--- config.mk ---
export PLATFORM = asap7
export DESIGN_NAME = fetch_prefetch_queue
export DESIGN_NICKNAME = d
export VERILOG_FILES = /design/src/rtl/fetch_prefetch_queue_pkg.sv /design/src/rtl/prefetch_fifo.sv /design/src/rtl/fetch_prefetch_queue.sv
export SDC_FILE = /design/constraint.sdc
export NUM_CORES = 1
export LEC_CHECK = 0
export ABC_AREA = 0
export BUFFER_PORTS_ARGS = -buffer_cell BUFx3_ASAP7_75t_R
export CAP_MARGIN = 20
export CELL_PAD_IN_SITES_DETAIL_PLACEMENT = 1
export CELL_PAD_IN_SITES_GLOBAL_PLACEMENT = 1
export CORE_MARGIN = 3
export CORE_UTILIZATION = 48
export CORNER = TC
export DETAILED_ROUTE_END_ITERATION = 7
export PLACE_DENSITY_LB_ADDON = 0.1
export SLEW_MARGIN = 10
export SYNTH_ARGS = -nofsm -noshare
export SYNTH_HDL_FRONTEND = slang
export SYNTH_SLANG_ARGS = --single-unit
--- constraint.sdc ---
# times in ps, capacitances in fF
create_clock -name Clk -period 480 [get_ports Clk]
set_clock_uncertainty 20 [all_clocks]
set_input_delay 72 -clock Clk [delete_from_list [all_inputs] [get_ports Clk]]
set_output_delay 72 -clock Clk [all_outputs]
set_load 1 [all_outputs]
--- src/rtl/fetch_prefetch_queue_pkg.sv ---
// Shared types and constants for the instruction prefetch queue.
package fetch_prefetch_queue_pkg;

  localparam int unsigned ADDR_W = 32;
  localparam int unsigned ENTRY_W = 96;
  localparam logic [ADDR_W-1:0] RESET_PC_DEFAULT = 32'h0000_0000;

  typedef enum logic [1:0] {
    IDLE = 2'd0,
    REQ  = 2'd1,
    DROP = 2'd2
  } fetch_state_e;

  typedef struct packed {
    logic [ADDR_W-1:0] pc;
    logic [ADDR_W-1:0] pc_plus4;
    logic [ADDR_W-1:0] instr;
  } fetch_entry_t;

endpackage

--- src/rtl/prefetch_fifo.sv ---
// Synchronous DEPTH-entry FIFO of fetched {PC, PC+4, instruction} entries.
module prefetch_fifo
  import fetch_prefetch_queue_pkg::*;
#(
  parameter int unsigned DEPTH = 4
) (
  input  logic                     clk,
  input  logic                     rst,
  input  logic                     push,
  input  fetch_entry_t             push_data,
  input  logic                     pop,
  input  logic                     flush,
  output fetch_entry_t             head,
  output logic [$clog2(DEPTH):0]   count
);

  localparam int unsigned PTR_W = $clog2(DEPTH);
  localparam int unsigned CNT_W = PTR_W + 1;

  logic [ENTRY_W-1:0] mem [DEPTH];
  logic [PTR_W-1:0]   wr_ptr;
  logic [PTR_W-1:0]   rd_ptr;

  // Storage is cleared on reset so the head fields read zero afterwards.
  always_ff @(posedge clk) begin
    if (rst) begin
      wr_ptr <= '0;
      rd_ptr <= '0;
      count  <= '0;
      for (int unsigned i = 0; i < DEPTH; i++) mem[i] <= '0;
    end else if (flush) begin
      wr_ptr <= '0;
      rd_ptr <= '0;
      count  <= '0;
    end else begin
      if (push) begin
        mem[wr_ptr] <= push_data;
        wr_ptr      <= wr_ptr + PTR_W'(1);
      end
      if (pop) rd_ptr <= rd_ptr + PTR_W'(1);
      count <= count + CNT_W'(push) - CNT_W'(pop);
    end
  end

  assign head = fetch_entry_t'(mem[rd_ptr]);

endmodule

--- src/rtl/fetch_prefetch_queue.sv ---
// Instruction-fetch front end: issues PC-ordered memory requests and queues the returned words.
module fetch_prefetch_queue
  import fetch_prefetch_queue_pkg::*;
#(
  parameter int unsigned       DEPTH    = 4,
  parameter logic [ADDR_W-1:0] RESET_PC = RESET_PC_DEFAULT
) (
  input  logic                   Clk,
  input  logic                   Reset,
  input  logic                   Redirect,
  input  logic [ADDR_W-1:0]      RedirectPC,
  output logic                   ImemReq,
  output logic [ADDR_W-1:0]      ImemAddr,
  input  logic                   ImemAck,
  input  logic [ADDR_W-1:0]      ImemData,
  output logic                   OutValid,
  input  logic                   OutReady,
  output logic [ADDR_W-1:0]      OutInstruction,
  output logic [ADDR_W-1:0]      OutPC,
  output logic [ADDR_W-1:0]      OutPCPlus4,
  output logic [$clog2(DEPTH):0] Count
);

  localparam int unsigned CNT_W = $clog2(DEPTH) + 1;

  fetch_state_e      state, state_next;
  logic [ADDR_W-1:0] fetch_pc, fetch_pc_next;
  logic [ADDR_W-1:0] drop_addr, drop_addr_next;
  logic [ADDR_W-1:0] redirect_pc;
  logic [CNT_W-1:0]  count_after;
  logic              req, push, pop, flush;
  fetch_entry_t      push_entry, head;

  assign redirect_pc = RedirectPC & 32'hFFFF_FFFC;

  assign push_entry.pc       = fetch_pc;
  assign push_entry.pc_plus4 = fetch_pc + 32'd4;
  assign push_entry.instr    = ImemData;

  always_ff @(posedge Clk) begin
    if (Reset) begin
      state     <= IDLE;
      fetch_pc  <= RESET_PC;
      drop_addr <= '0;
    end else begin
      state     <= state_next;
      fetch_pc  <= fetch_pc_next;
      drop_addr <= drop_addr_next;
    end
  end

  // An IDLE cycle with room issues combinationally, so its ack is handled like one in REQ.
  always_comb begin
    state_next     = state;
    fetch_pc_next  = fetch_pc;
    drop_addr_next = drop_addr;
    req            = 1'b0;
    ImemAddr       = fetch_pc;
    push           = 1'b0;
    flush          = 1'b0;
    pop            = OutValid && OutReady && !Redirect;
    count_after    = Count + CNT_W'(1) - CNT_W'(pop);
    case (state)
      IDLE: begin
        if (Redirect) begin
          fetch_pc_next = redirect_pc;
          flush         = 1'b1;
        end else if (Count < CNT_W'(DEPTH)) begin
          req        = 1'b1;
          state_next = REQ;
          if (ImemAck) begin
            push          = 1'b1;
            fetch_pc_next = fetch_pc + 32'd4;
            state_next    = (count_after < CNT_W'(DEPTH)) ? REQ : IDLE;
          end
        end
      end
      REQ: begin
        req = 1'b1;
        if (Redirect) begin
          fetch_pc_next = redirect_pc;
          flush         = 1'b1;
          if (ImemAck) begin
            state_next = IDLE;
          end else begin
            state_next     = DROP;
            drop_addr_next = fetch_pc;
          end
        end else if (ImemAck) begin
          push          = 1'b1;
          fetch_pc_next = fetch_pc + 32'd4;
          state_next    = (count_after < CNT_W'(DEPTH)) ? REQ : IDLE;
        end
      end
      DROP: begin
        req      = 1'b1;
        ImemAddr = drop_addr;
        if (Redirect) begin
          fetch_pc_next = redirect_pc;
          flush         = 1'b1;
        end
        if (ImemAck) state_next = IDLE;
      end
      default: state_next = IDLE;
    endcase
    ImemReq = req && !Reset;
  end

  prefetch_fifo #(
    .DEPTH(DEPTH)
  ) u_fifo (
    .clk      (Clk),
    .rst      (Reset),
    .push     (push),
    .push_data(push_entry),
    .pop      (pop),
    .flush    (flush),
    .head     (head),
    .count    (Count)
  );

  assign OutValid       = (Count != '0);
  assign OutPC          = head.pc;
  assign OutPCPlus4     = head.pc_plus4;
  assign OutInstruction = head.instr;

endmodule
After elaboration in Yosys (flattened, before gate mapping)
Memory sizes are Yosys's and may differ from the RTL's. A register that Yosys moved wholly into a read port is not among the register bits. Index checks and enable logic that the tools add are counted.

RAM bits: 384. Input port bits: 69. Flip-flop bits (word level): 73. Memories: 1.

Memories: u_fifo.mem (depth 4, bits a word 96, read ports 1, clocked after memory_dff 1, write ports 4, RTL line prefetch_fifo.sv:20) `logic [ENTRY_W-1:0] mem [DEPTH];`.

Bitwise logic cells: 1. $add $sub $neg: 7. Mux-type cells: 37. Equal/unequal tests: 8. Reduce and logical (&&, ||, !) cells: 15. $lt $le $gt $ge: 2.

Operators with widths (count): $mux 32 (6); $mux 96 (1); $pmux 32 s3 (1); $reduce_or 96->1 (1); $add 32x3->32 const B (1); $mux 2 (9); $mux 1 (17); $ne 2x2->1 const B (4); $lt 3x3->1 const B (2); $ne 3x3->1 const B (2); $pmux 2 s3 (1); $reduce_and 3->1 (2); $reduce_bool 3->1 (2); $sub 3x1->3 (2); $add 2x1->2 const B (2); $pmux 1 s2 (2); $reduce_and 4->1 (1); $reduce_or 2->1 (2); $add 3x1->3 (1); $add 3x1->3 const B (1); $logic_and 1x1->1 (3); $reduce_or 3->1 (1); $eq 2x1->1 const B (1); $eq 2x2->1 const B (1); 3 further kinds (4).

Longest topological paths before layout
Gate-level depths: netlist (run 1).

Depth after elaboration: 10. Gate-level depth with buffers: 10. Gate-level depth less buffers: 8.

By module
From an unflattened synthesis (run 1), not the netlist that was laid out.

Cells, all modules: 2591. Area total of the unflattened synthesis: 321.358 um2.

Modules (own cells, without submodules): prefetch_fifo (seq. area each 114.599 um2, times used 1, cells an instance 2081, area each 259.320 um2); fetch_prefetch_queue (seq. area each 18.079 um2, times used 1, cells an instance 510, area each 62.038 um2).

Worst setup path after synthesis (run 1)
OpenSTA, ideal clock, no wires.

Kind: flip-flop to flip-flop. Start point: reg fetch_pc[6]. End point: mem u_fifo.mem[3][51]. Period minus slack after synthesis: 364.4 ps. Slack: 115.6 ps. Stages on the path, launching flop included: 9. Path buffers: 3. Data arrival time: 323.9 ps. Cells stage by stage: DFFHQNx1 > BUFx6f > OR5x1 > BUFx3 > OR4x1 > BUFx3 > OR3x1 > XOR2x2 > AO32x1.

RTL lines: from (decl) (RTL line fetch_prefetch_queue.sv:27) `logic [ADDR_W-1:0] fetch_pc, fetch_pc_next;`; from (signal assigned) (RTL line fetch_prefetch_queue.sv:47) `fetch_pc <= fetch_pc_next;`; to (decl) (RTL line prefetch_fifo.sv:20).

==> flow_summary.ini, run 1 <==
[timing]
fin_hold_ws_ps = 5.079
rsz0062_at_grt = false
period_share_pct = 97.62
drv_slew = 0
setup-tns-final_ps = 0
hold_viol = 0
fmax_mhz = 2134
tightest_slew_ps = 211.0
setup_ws_ps = 11.43
fin_crit_ps = 468.6
setup_viol = 0
max_slew_margin_pct = 34.05

[synthesis]
ys_seq_elements = 439
synth-seq-area-share_pct = 40.91
synth_top_area_share_pct = 40.91
postSynthCellCount = 2439
synthArstFlopShare_pct = 0
synth_top_cell_by_area = DFFHQNx1
synth-main-ff-cell = DFFHQNx1
yosys_warnings = 1
ys_types = 36
synth.area.top_cells = DFFHQNx1 41%, OAI21x1 8.6%, AO21x1 7.2%
synth_area_per_cell_um2 = 0.1283
synth_area_um2 = 312.9

[floorplan]
fp.dieArea_um2 = 994.2
io_pins = 202
start_util_pct = 48.89
rows = 93
die_y_um = 31.53
fp.dieW_um = 31.53
core_area_um2 = 640.0

[worst_setup_path]
start_kind = flip-flop
endpoint_kind = output pin
worst_path_max_delay_cell = DFFHQNx3
path_cells = BUFx6f > OA211x2 > AO21x1 > BUFx3
crit_family = flip-flops
r2r_slack_ps = 88
cp.arrival_ps = 377
worst-path-max-fanout = 49
path_class = flip-flop to output pin
critical_path_buf_inv_count = 2
slowest_delay_ps = 105
cp.required_ps = 388

[pwr]
ir_worst_vdd_uv = 3325
p_clk_share_pct = 36.5
internal_power_mw = 1.712
p_switching_mw = 0.5793
swShare_pct = 25.28
pwr-share-seq_pct = 50.0
power_density_mw_per_mm2 = 6676
p_leak_nw = 342.5
power_frac_comb_pct = 13.5

[finish]
mostFrequentLayoutCell = DFFHQNx1
antennaDiodeCount = 0
drive_gt1_share_pct = 30.45
layout_common_cells = 437 x DFFHQNx1, 255 x AO21x1, 239 x BUFx3
fin_util_pct = 53.64
instances_no_fill = 2821
area_growth_pct = 9.711
final_nets = 2639

[global_route]
grt_pass1_vias = 21410
grt_overflow = 0
grt_pass1_wl_mm = 12.72
grt_use_total_pct = 9.919
grt_max_degree = 116

[clocking]
clock_latency_ps = 101
cts_tree = built
clockRootBuffer = BUFx8
path_clk_slew_ps = 19
cts_buffers = 25
h-tree-depth = 1
cts_sinks = 439
ctsLongestPathBuffers = 3

[placed_design]
place_ws_ps = 87.02
placed_cells = 2685
io_buffers = 193
dpl.hpwl_mm = 5.539
routabilityCongestion = 0.5587

[drt]
route.m3.wl_mm = 4.176
wl_per_cell_um = 3.061
drc = 0
m4_length_um = 870
via_count = 23400
drt-initial-drc-count = 488
routed.top_layer = M5
drt-m2-wl_mm = 3.384
finalWirelength_mm = 8.636
drtPass1Iterations = 5
ant_nets = 0
viasPerCell = 8.295

[job]
drv_cap = 0

[hold_path]
hold_class = input pin to flip-flop

[status]
status = finished, final reports clean
## registers in the layout (all words and copies together), names as in the netlist, named ones only
signal	flops
drop_addr	30
u_fifo.wr_ptr	2
u_fifo.count	3
u_fifo.rd_ptr	2
fetch_pc	30
u_fifo.mem	368
state	2
## cell type report
cell class	instances	area [µm²]
clock inverters	6	0.5395
inverters	234	10.29
repair buffers	355	31.78
clock buffers	40	10.09
tie cells	6	0.2624
multi-input cells	1508	155.5
fillers	4312	296.7
well taps	233	6.794
flip-flops and latches	439	128.1
## kinds of logic after synthesis
kind of cell | count (synthesis) | synth area share, %
adders and majority gates | 1 | 0.06524
other | 1 | 0.01398
xor gates and xnor gates | 20 | 1.025
buffers and inverters | 491 | 9.399
and+or+nand+nor | 542 | 15.55
AOI/OAI and AO/OA | 945 | 33.03
DFF | 439 | 40.91
## through the flow
stage / power [mW] / cell area, µm²
floorplan: 1.391 / 313.1
global placement: 1.479 / 325.5
detailed placement: 1.482 / 325.5
CTS: 2.300 / 342.4
global route: 2.342 / 343.3
finish: 2.292 / 343.3
## timing repair
| action | CTS | global route |
|---|---|---|
| endpoints found under the setup margin | 2 | 46 |
| hold buffers | 85 | 3 |
| endpoints found under the hold margin | 145 | 3 |
| resized for setup | 1 | 5 |
| setup buffers | 0 | 1 |
## worst paths after layout
check / from / to / depth (start not counted)
max: flip-flop / OutPCPlus4[11] / 4
min: RedirectPC[5] / fetch_pc[5] / 3
max reg2reg: u_fifo.count[2] / u_fifo.mem[2][52] / 6
min reg2reg: u_fifo.mem[3][56] / u_fifo.mem[3][56] / 1
## synth_stat cells, types with 2 or more instances
cell type / count
DFFHQNx1: 439
XOR2x2: 5
BUFx6f: 5
NAND2x1: 158
OR4x1: 18
NOR2x1: 110
AOI21x1: 25
AO211x2: 3
AND5x1: 8
AO32x1: 62
INVx1: 234
AOI221x1: 2
OR3x1: 162
OA31x2: 4
AO21x1: 257
XNOR2x2: 15
NOR3x1: 5
AO31x2: 3
BUFx3: 2
AOI211x1: 14
OA211x2: 146
BUFx2: 249
OR2x2: 12
OAI22x1: 30
OA21x2: 166
AO221x1: 2
OR5x1: 7
AND3x1: 28
OAI21x1: 231
AND2x2: 25
AND4x1: 7
## power groups by stage
stage / clock [mW] / combinational (mW) / sequential, mW
after detailed placement: 0 / 0.298 / 1.18
final: 0.835 / 0.310 / 1.15
after floorplan: 0 / 0.216 / 1.18
after CTS: 0.840 / 0.312 / 1.15
after global routing: 0.871 / 0.327 / 1.14
after global placement: 0 / 0.295 / 1.18
## tightest hold or removal path: stages
cell     delay (ps)
BUFx3            15
AO21x1           20
OA211x2          30
## metal layers
metal	vias to the layer above	GRT usage, %
M1	8663	-
M2	13370	23.06
M3	1217	20.43
M4	146	2.831
M5	0	1.619
M6	0	0
M7	-	0
No activity file was read; power rests on OpenSTA's default activity.
==> run 2, diff against run 1 <==
--- a/config.mk
+++ b/config.mk
@@ -18,4 +18,6 @@
 export SLEW_MARGIN = 10
 export SYNTH_ARGS = -nofsm -noshare
 export SYNTH_HDL_FRONTEND = slang
+export SYNTH_HIERARCHICAL = 1
+export SYNTH_MINIMUM_KEEP_SIZE = 0
 export SYNTH_SLANG_ARGS = --single-unit
==> flow_summary.ini, run 2 <==
[finish]
regMostFlops = u_fifo/mem
area_growth_pct = 9.264
top_regs = u_fifo/mem x384, drop_addr x30, fetch_pc x30
final_nets = 2792
drive_gt1_share_pct = 22.95
mostFrequentLayoutCell = DFFHQNx1
layout_common_cells = 453 x DFFHQNx1, 426 x INVx1, 325 x AO21x1
largest_reg_flops = 384
antennaDiodeCount = 0

[worst_setup_path]
cp.arrival_ps = 381
cp.required_ps = 388
path_class = flip-flop to output pin
start_kind = flip-flop
slowest_delay_ps = 83
endpoint_kind = output pin
worst_path_max_delay_cell = DFFHQNx3
path_cells = BUFx24 > OA211x2 > AO21x1 > BUFx3
worst-path-max-fanout = 108

[drt]
viasPerCell = 8.496
wl_per_cell_um = 3.177
finalWirelength_mm = 9.457
drt-initial-drc-count = 701
drtPass1Iterations = 5
via_count = 25290
drc = 0
ant_nets = 0

[synthesis]
synth-main-ff-cell = DFFHQNx1
synthArstFlopShare_pct = 0
synth-seq-area-share_pct = 41.29
yosysMostFrequentCell = DFFHQNx1
synth_top_cell_by_area = DFFHQNx1
yosys_warnings = 33
postSynthCellCount = 2591
synth.area.top_cells = DFFHQNx1 41%, AO21x1 8.8%, AO32x1 7.0%
synthTopCellsByCount = 455 x DFFHQNx1, 430 x INVx1, 325 x AO21x1
synth_top_area_share_pct = 41.29
ys_seq_elements = 455
ys_types = 45
synth_area_um2 = 321.4
synth_area_per_cell_um2 = 0.1240

[clocking]
cts_buffers = 26
path_clk_slew_ps = 18
cts_sinks = 455
cts_tree = built
clockRootBuffer = BUFx8
ctsLongestPathBuffers = 3
clock_latency_ps = 99
h-tree-depth = 1

[timing]
fmax_mhz = 2113
tightest_slew_ps = 233.2
period_share_pct = 98.61
setup-tns-final_ps = 0
fin_crit_ps = 473.3
rsz0062_at_grt = false
setup_viol = 0
hold_viol = 0
drv_slew = 0
max_slew_margin_pct = 27.14

[global_route]
grt_overflow = 0
grt_pass1_vias = 23330
grt_use_total_pct = 10.63
grt_pass1_wl_mm = 13.74
grt_max_degree = 109

[job]
drv_cap = 0

[floorplan]
core_area_um2 = 655.1
start_util_pct = 49.05
die_y_um = 31.87
fp.dieArea_mm2 = 0.001016
io_pins = 202
fp.dieW_um = 31.87
rows = 94

[hold_path]
hold_class = input pin to flip-flop

[status]
status = finished, final reports clean

[pwr]
ir_worst_vdd_uv = 3046
power_density_mw_per_mm2 = 6607
total_power_mw = 2.320
p_leak_nw = 339.4

[placed_design]
routabilityCongestion = 0.5832
io_buffers = 197
dpl.hpwl_mm = 5.758
[run 2: cell types whose count changed after synthesis, sizes merged, moves of 68 or more]
| cell | before | now |
|---|---|---|
| OAI21 | 231 | 5 |
| AO22 | 0 | 96 |
| NOR2 | 110 | 202 |
| INV | 234 | 433 |
| AO32 | 62 | 192 |
| AO21 | 257 | 325 |
| OA21 | 166 | 16 |
| AND5 | 8 | 100 |
| OR3 | 163 | 29 |
[run 2: metrics by stage]
stage	setup WS, ps	util [%]	hold slack (ps)	std cells	cell area, µm²
floorplan	64.81	-	42.34	2608	322.1
global placement	72.40	50.78	42.92	2838	332.7
detailed placement	71.62	50.78	43.69	2838	332.7
CTS	1.060	53.52	0.3053	2972	350.6
global route	2.494	53.60	0.4370	2977	351.1
finish	6.687	53.60	5.351	2977	351.1
[run 2: final cells by class]
class | count | area [µm²]
Tie cell | 18 | 0.7873
Fill cell | 4544 | 304.0
Clock buffer | 43 | 11.12
Tap cell | 236 | 6.882
Clock inverter | 4 | 0.3937
Timing Repair Buffer | 346 | 30.56
Inverter | 433 | 19.09
Sequential cell | 455 | 132.7
Multi-Input combinational cell | 1442 | 149.6
[run 2: repair_timing]
action	CTS	global route
resized for setup	2	1
hold buffers	87	2
setup buffers	0	3
hold endpoints to repair	144	2
setup endpoints to repair	30	43
[run 2: cell families after synthesis]
kind of cell,after synthesis,synth area share (%)
DFF,455,41.29
buffers and inverters,693,12.18
xor gates and xnor gates,21,1.053
other,1,0.01361
and+or+nand+nor,579,17.01
adders and majority gates,1,0.06352
AOI/OAI and AO/OA,841,28.39
[run 2: worst paths after layout]
check,from,end,slack (ps),cells past startpoint
hold reg to reg,u_fifo/mem[0][60],u_fifo/mem[0][60],43,2
hold / removal,RedirectPC[14],fetch_pc[14],5,3
setup reg to reg,state[0],u_fifo/mem[3][54],62,6
setup / recovery,flip-flop,OutInstruction[27],7,4
[run 2: layer usage]
layer	wire (µm)	global-route usage (%)	vias to the layer above
M7	1	0	-
M6	0	0	2
M5	268	1.926	2
M4	1074	3.038	183
M3	4582	22.23	1620
M2	3530	24.12	14220
M1	-	-	9272
[run 2: power breakdown]
| group | leakage (nW) | switching [mW] | total [mW] | internal, mW |
|---|---|---|---|---|
| sequential | 100 | 0.0196 | 1.17 | 1.15 |
| clock | 17.6 | 0.409 | 0.896 | 0.487 |
| combinational | 222 | 0.148 | 0.251 | 0.103 |
| total | 339 | 0.576 | 2.32 | 1.74 |
[run 2: critical path: cells and delay by family, from the launching register on]
kind / cells / cell delay (ps)
AOI/OAI and AO/OA: 2 / 90
DFF: 1 / 83
buffers and inverters: 2 / 60
==> run 3, diff against run 2 <==
--- a/config.mk
+++ b/config.mk
@@ -14,10 +14,11 @@
 export CORE_UTILIZATION = 48
 export CORNER = TC
 export DETAILED_ROUTE_END_ITERATION = 7
-export PLACE_DENSITY_LB_ADDON = 0.1
+export PLACE_DENSITY = 0.9
 export SLEW_MARGIN = 10
 export SYNTH_ARGS = -nofsm -noshare
 export SYNTH_HDL_FRONTEND = slang
 export SYNTH_HIERARCHICAL = 1
 export SYNTH_MINIMUM_KEEP_SIZE = 0
 export SYNTH_SLANG_ARGS = --single-unit
+export TNS_END_PERCENT = 30
==> flow_summary.ini, run 3 (synthesized netlist as in run 2, its figures left out) <==
[global_route]
grt_use_total_pct = 10.72
grt_overflow = 0
grt_pass1_vias = 23980
grt_max_degree = 97
grt_pass1_wl_mm = 13.93

[worst_setup_path]
path_cells = BUFx6f > BUFx12f > OA211x2 > AO21x1 > BUFx3
slowest_delay_ps = 75
cp.required_ps = 388
endpoint_kind = output pin
start_kind = flip-flop
worst_path_max_delay_cell = OA211x2
cp.arrival_ps = 433
path_class = flip-flop to output pin
worst-path-max-fanout = 88

[timing]
hold_viol = 0
fin_hold_ws_ps = 5.008
drv_slew = 0
fin_crit_ps = 525.0
setup_ws_ps = -45.01
setup_viol = 18
period_share_pct = 109.4
fmax_mhz = 1905
rsz0062_at_grt = true
tightest_slew_ps = 236.1
max_slew_margin_pct = 26.21

[floorplan]
rows = 94
start_util_pct = 49.05
fp.dieArea_mm2 = 0.001016
fp.dieW_um = 31.87
core_area_um2 = 655.1
io_pins = 202
die_y_um = 31.87

[placed_design]
dpl_cell_area_um2 = 332.8
routabilityCongestion = 0.5731
placed_cells = 2843
io_buffers = 197
dpl.hpwl_mm = 5.895
place_ws_ps = 60.90

[pwr]
power_density_mw_per_mm2 = 6537
p_leak_nw = 338.6
ir_worst_vdd_uv = 3314
total_power_mw = 2.294

[job]
drv_cap = 0

[drt]
ant_nets = 0
viasPerCell = 8.643
drc = 0
drtPass1Iterations = 4
via_count = 25720
drt-initial-drc-count = 672
wl_per_cell_um = 3.194
finalWirelength_mm = 9.505

[clocking]
cts_buffers = 25
h-tree-depth = 1
path_clk_slew_ps = 18
cts_sinks = 455
cts_tree = built
ctsLongestPathBuffers = 3
clockRootBuffer = BUFx8
clock_latency_ps = 104

[status]
status = finished with violations
violations = negative setup slack

[finish]
antennaDiodeCount = 0
largest_reg_flops = 384
fin_area_um2 = 350.9
mostFrequentLayoutCell = DFFHQNx1
final_nets = 2794
regMostFlops = u_fifo/mem
drive_gt1_share_pct = 22.88
instances_no_fill = 2976
top_regs = u_fifo/mem x384, drop_addr x30, fetch_pc x30
area_growth_pct = 9.178
layout_common_cells = 453 x DFFHQNx1, 426 x INVx1, 325 x AO21x1

[hold_path]
hold_class = input pin to flip-flop
==> run 3: through the flow <==
step / TNS (ps) / util [%]
detailed placement: 0 / 50.80
floorplan: 0 / -
finish: -475.5 / 53.56
global route: -6.040 / 53.56
global placement: 0 / 50.80
CTS: 0 / 53.47
==> run 3: per-layer routing <==
layer | vias up | routed length [µm] | GRT usage, %
M7 | - | 0 | 0
M6 | 0 | 0 | 0
M5 | 0 | 273 | 1.848
M4 | 200 | 1372 | 3.874
M3 | 2120 | 4700 | 22.74
M2 | 14130 | 3159 | 23.30
M1 | 9272 | - | -
==> run 3: final timing paths <==
kind / from / endpoint / slack, ps / depth (start not counted)
setup / recovery: flip-flop / OutPCPlus4[11] / -45 / 5
hold / removal: RedirectPC[18] / fetch_pc[18] / 5 / 3
setup reg to reg: fetch_pc[3] / u_fifo/mem[3][58] / 58 / 7
hold reg to reg: u_fifo/mem[0][59] / u_fifo/mem[0][59] / 43 / 2
==> run 3: final cells by class <==
class,count,area [µm²]
multi-input cells,1442,149.5
fillers,4524,304.3
inverters,433,19.07
well taps,236,6.882
tie cells,18,0.7873
repair buffers,349,30.66
clock buffers,39,10.53
flip-flops and latches,455,132.7
clock inverters,4,0.6853
==> run 3: report_power, final <==
part	switching (mW)	total (mW)	leakage, nW	internal, mW
Sequential	0.0199	1.17	100	1.15
Clock	0.404	0.872	17.0	0.468
Combinational	0.148	0.251	221	0.102
Total	0.572	2.29	339	1.72
==> run 3: critical path: cells and delay by family (launching register included) <==
family	cells	cell delay, ps
AOI/OAI and AO/OA	2	105
buffers and inverters	3	78
DFF	1	73
==> run 3: timing repair <==
item                                   4_1_cts  5_1_grt
setup endpoints to repair                    1       70
pin swaps                                    0        3
endpoints found under the hold margin      144        2
resized for setup                            1        6
hold buffers                                86        2
setup buffers                                0        2
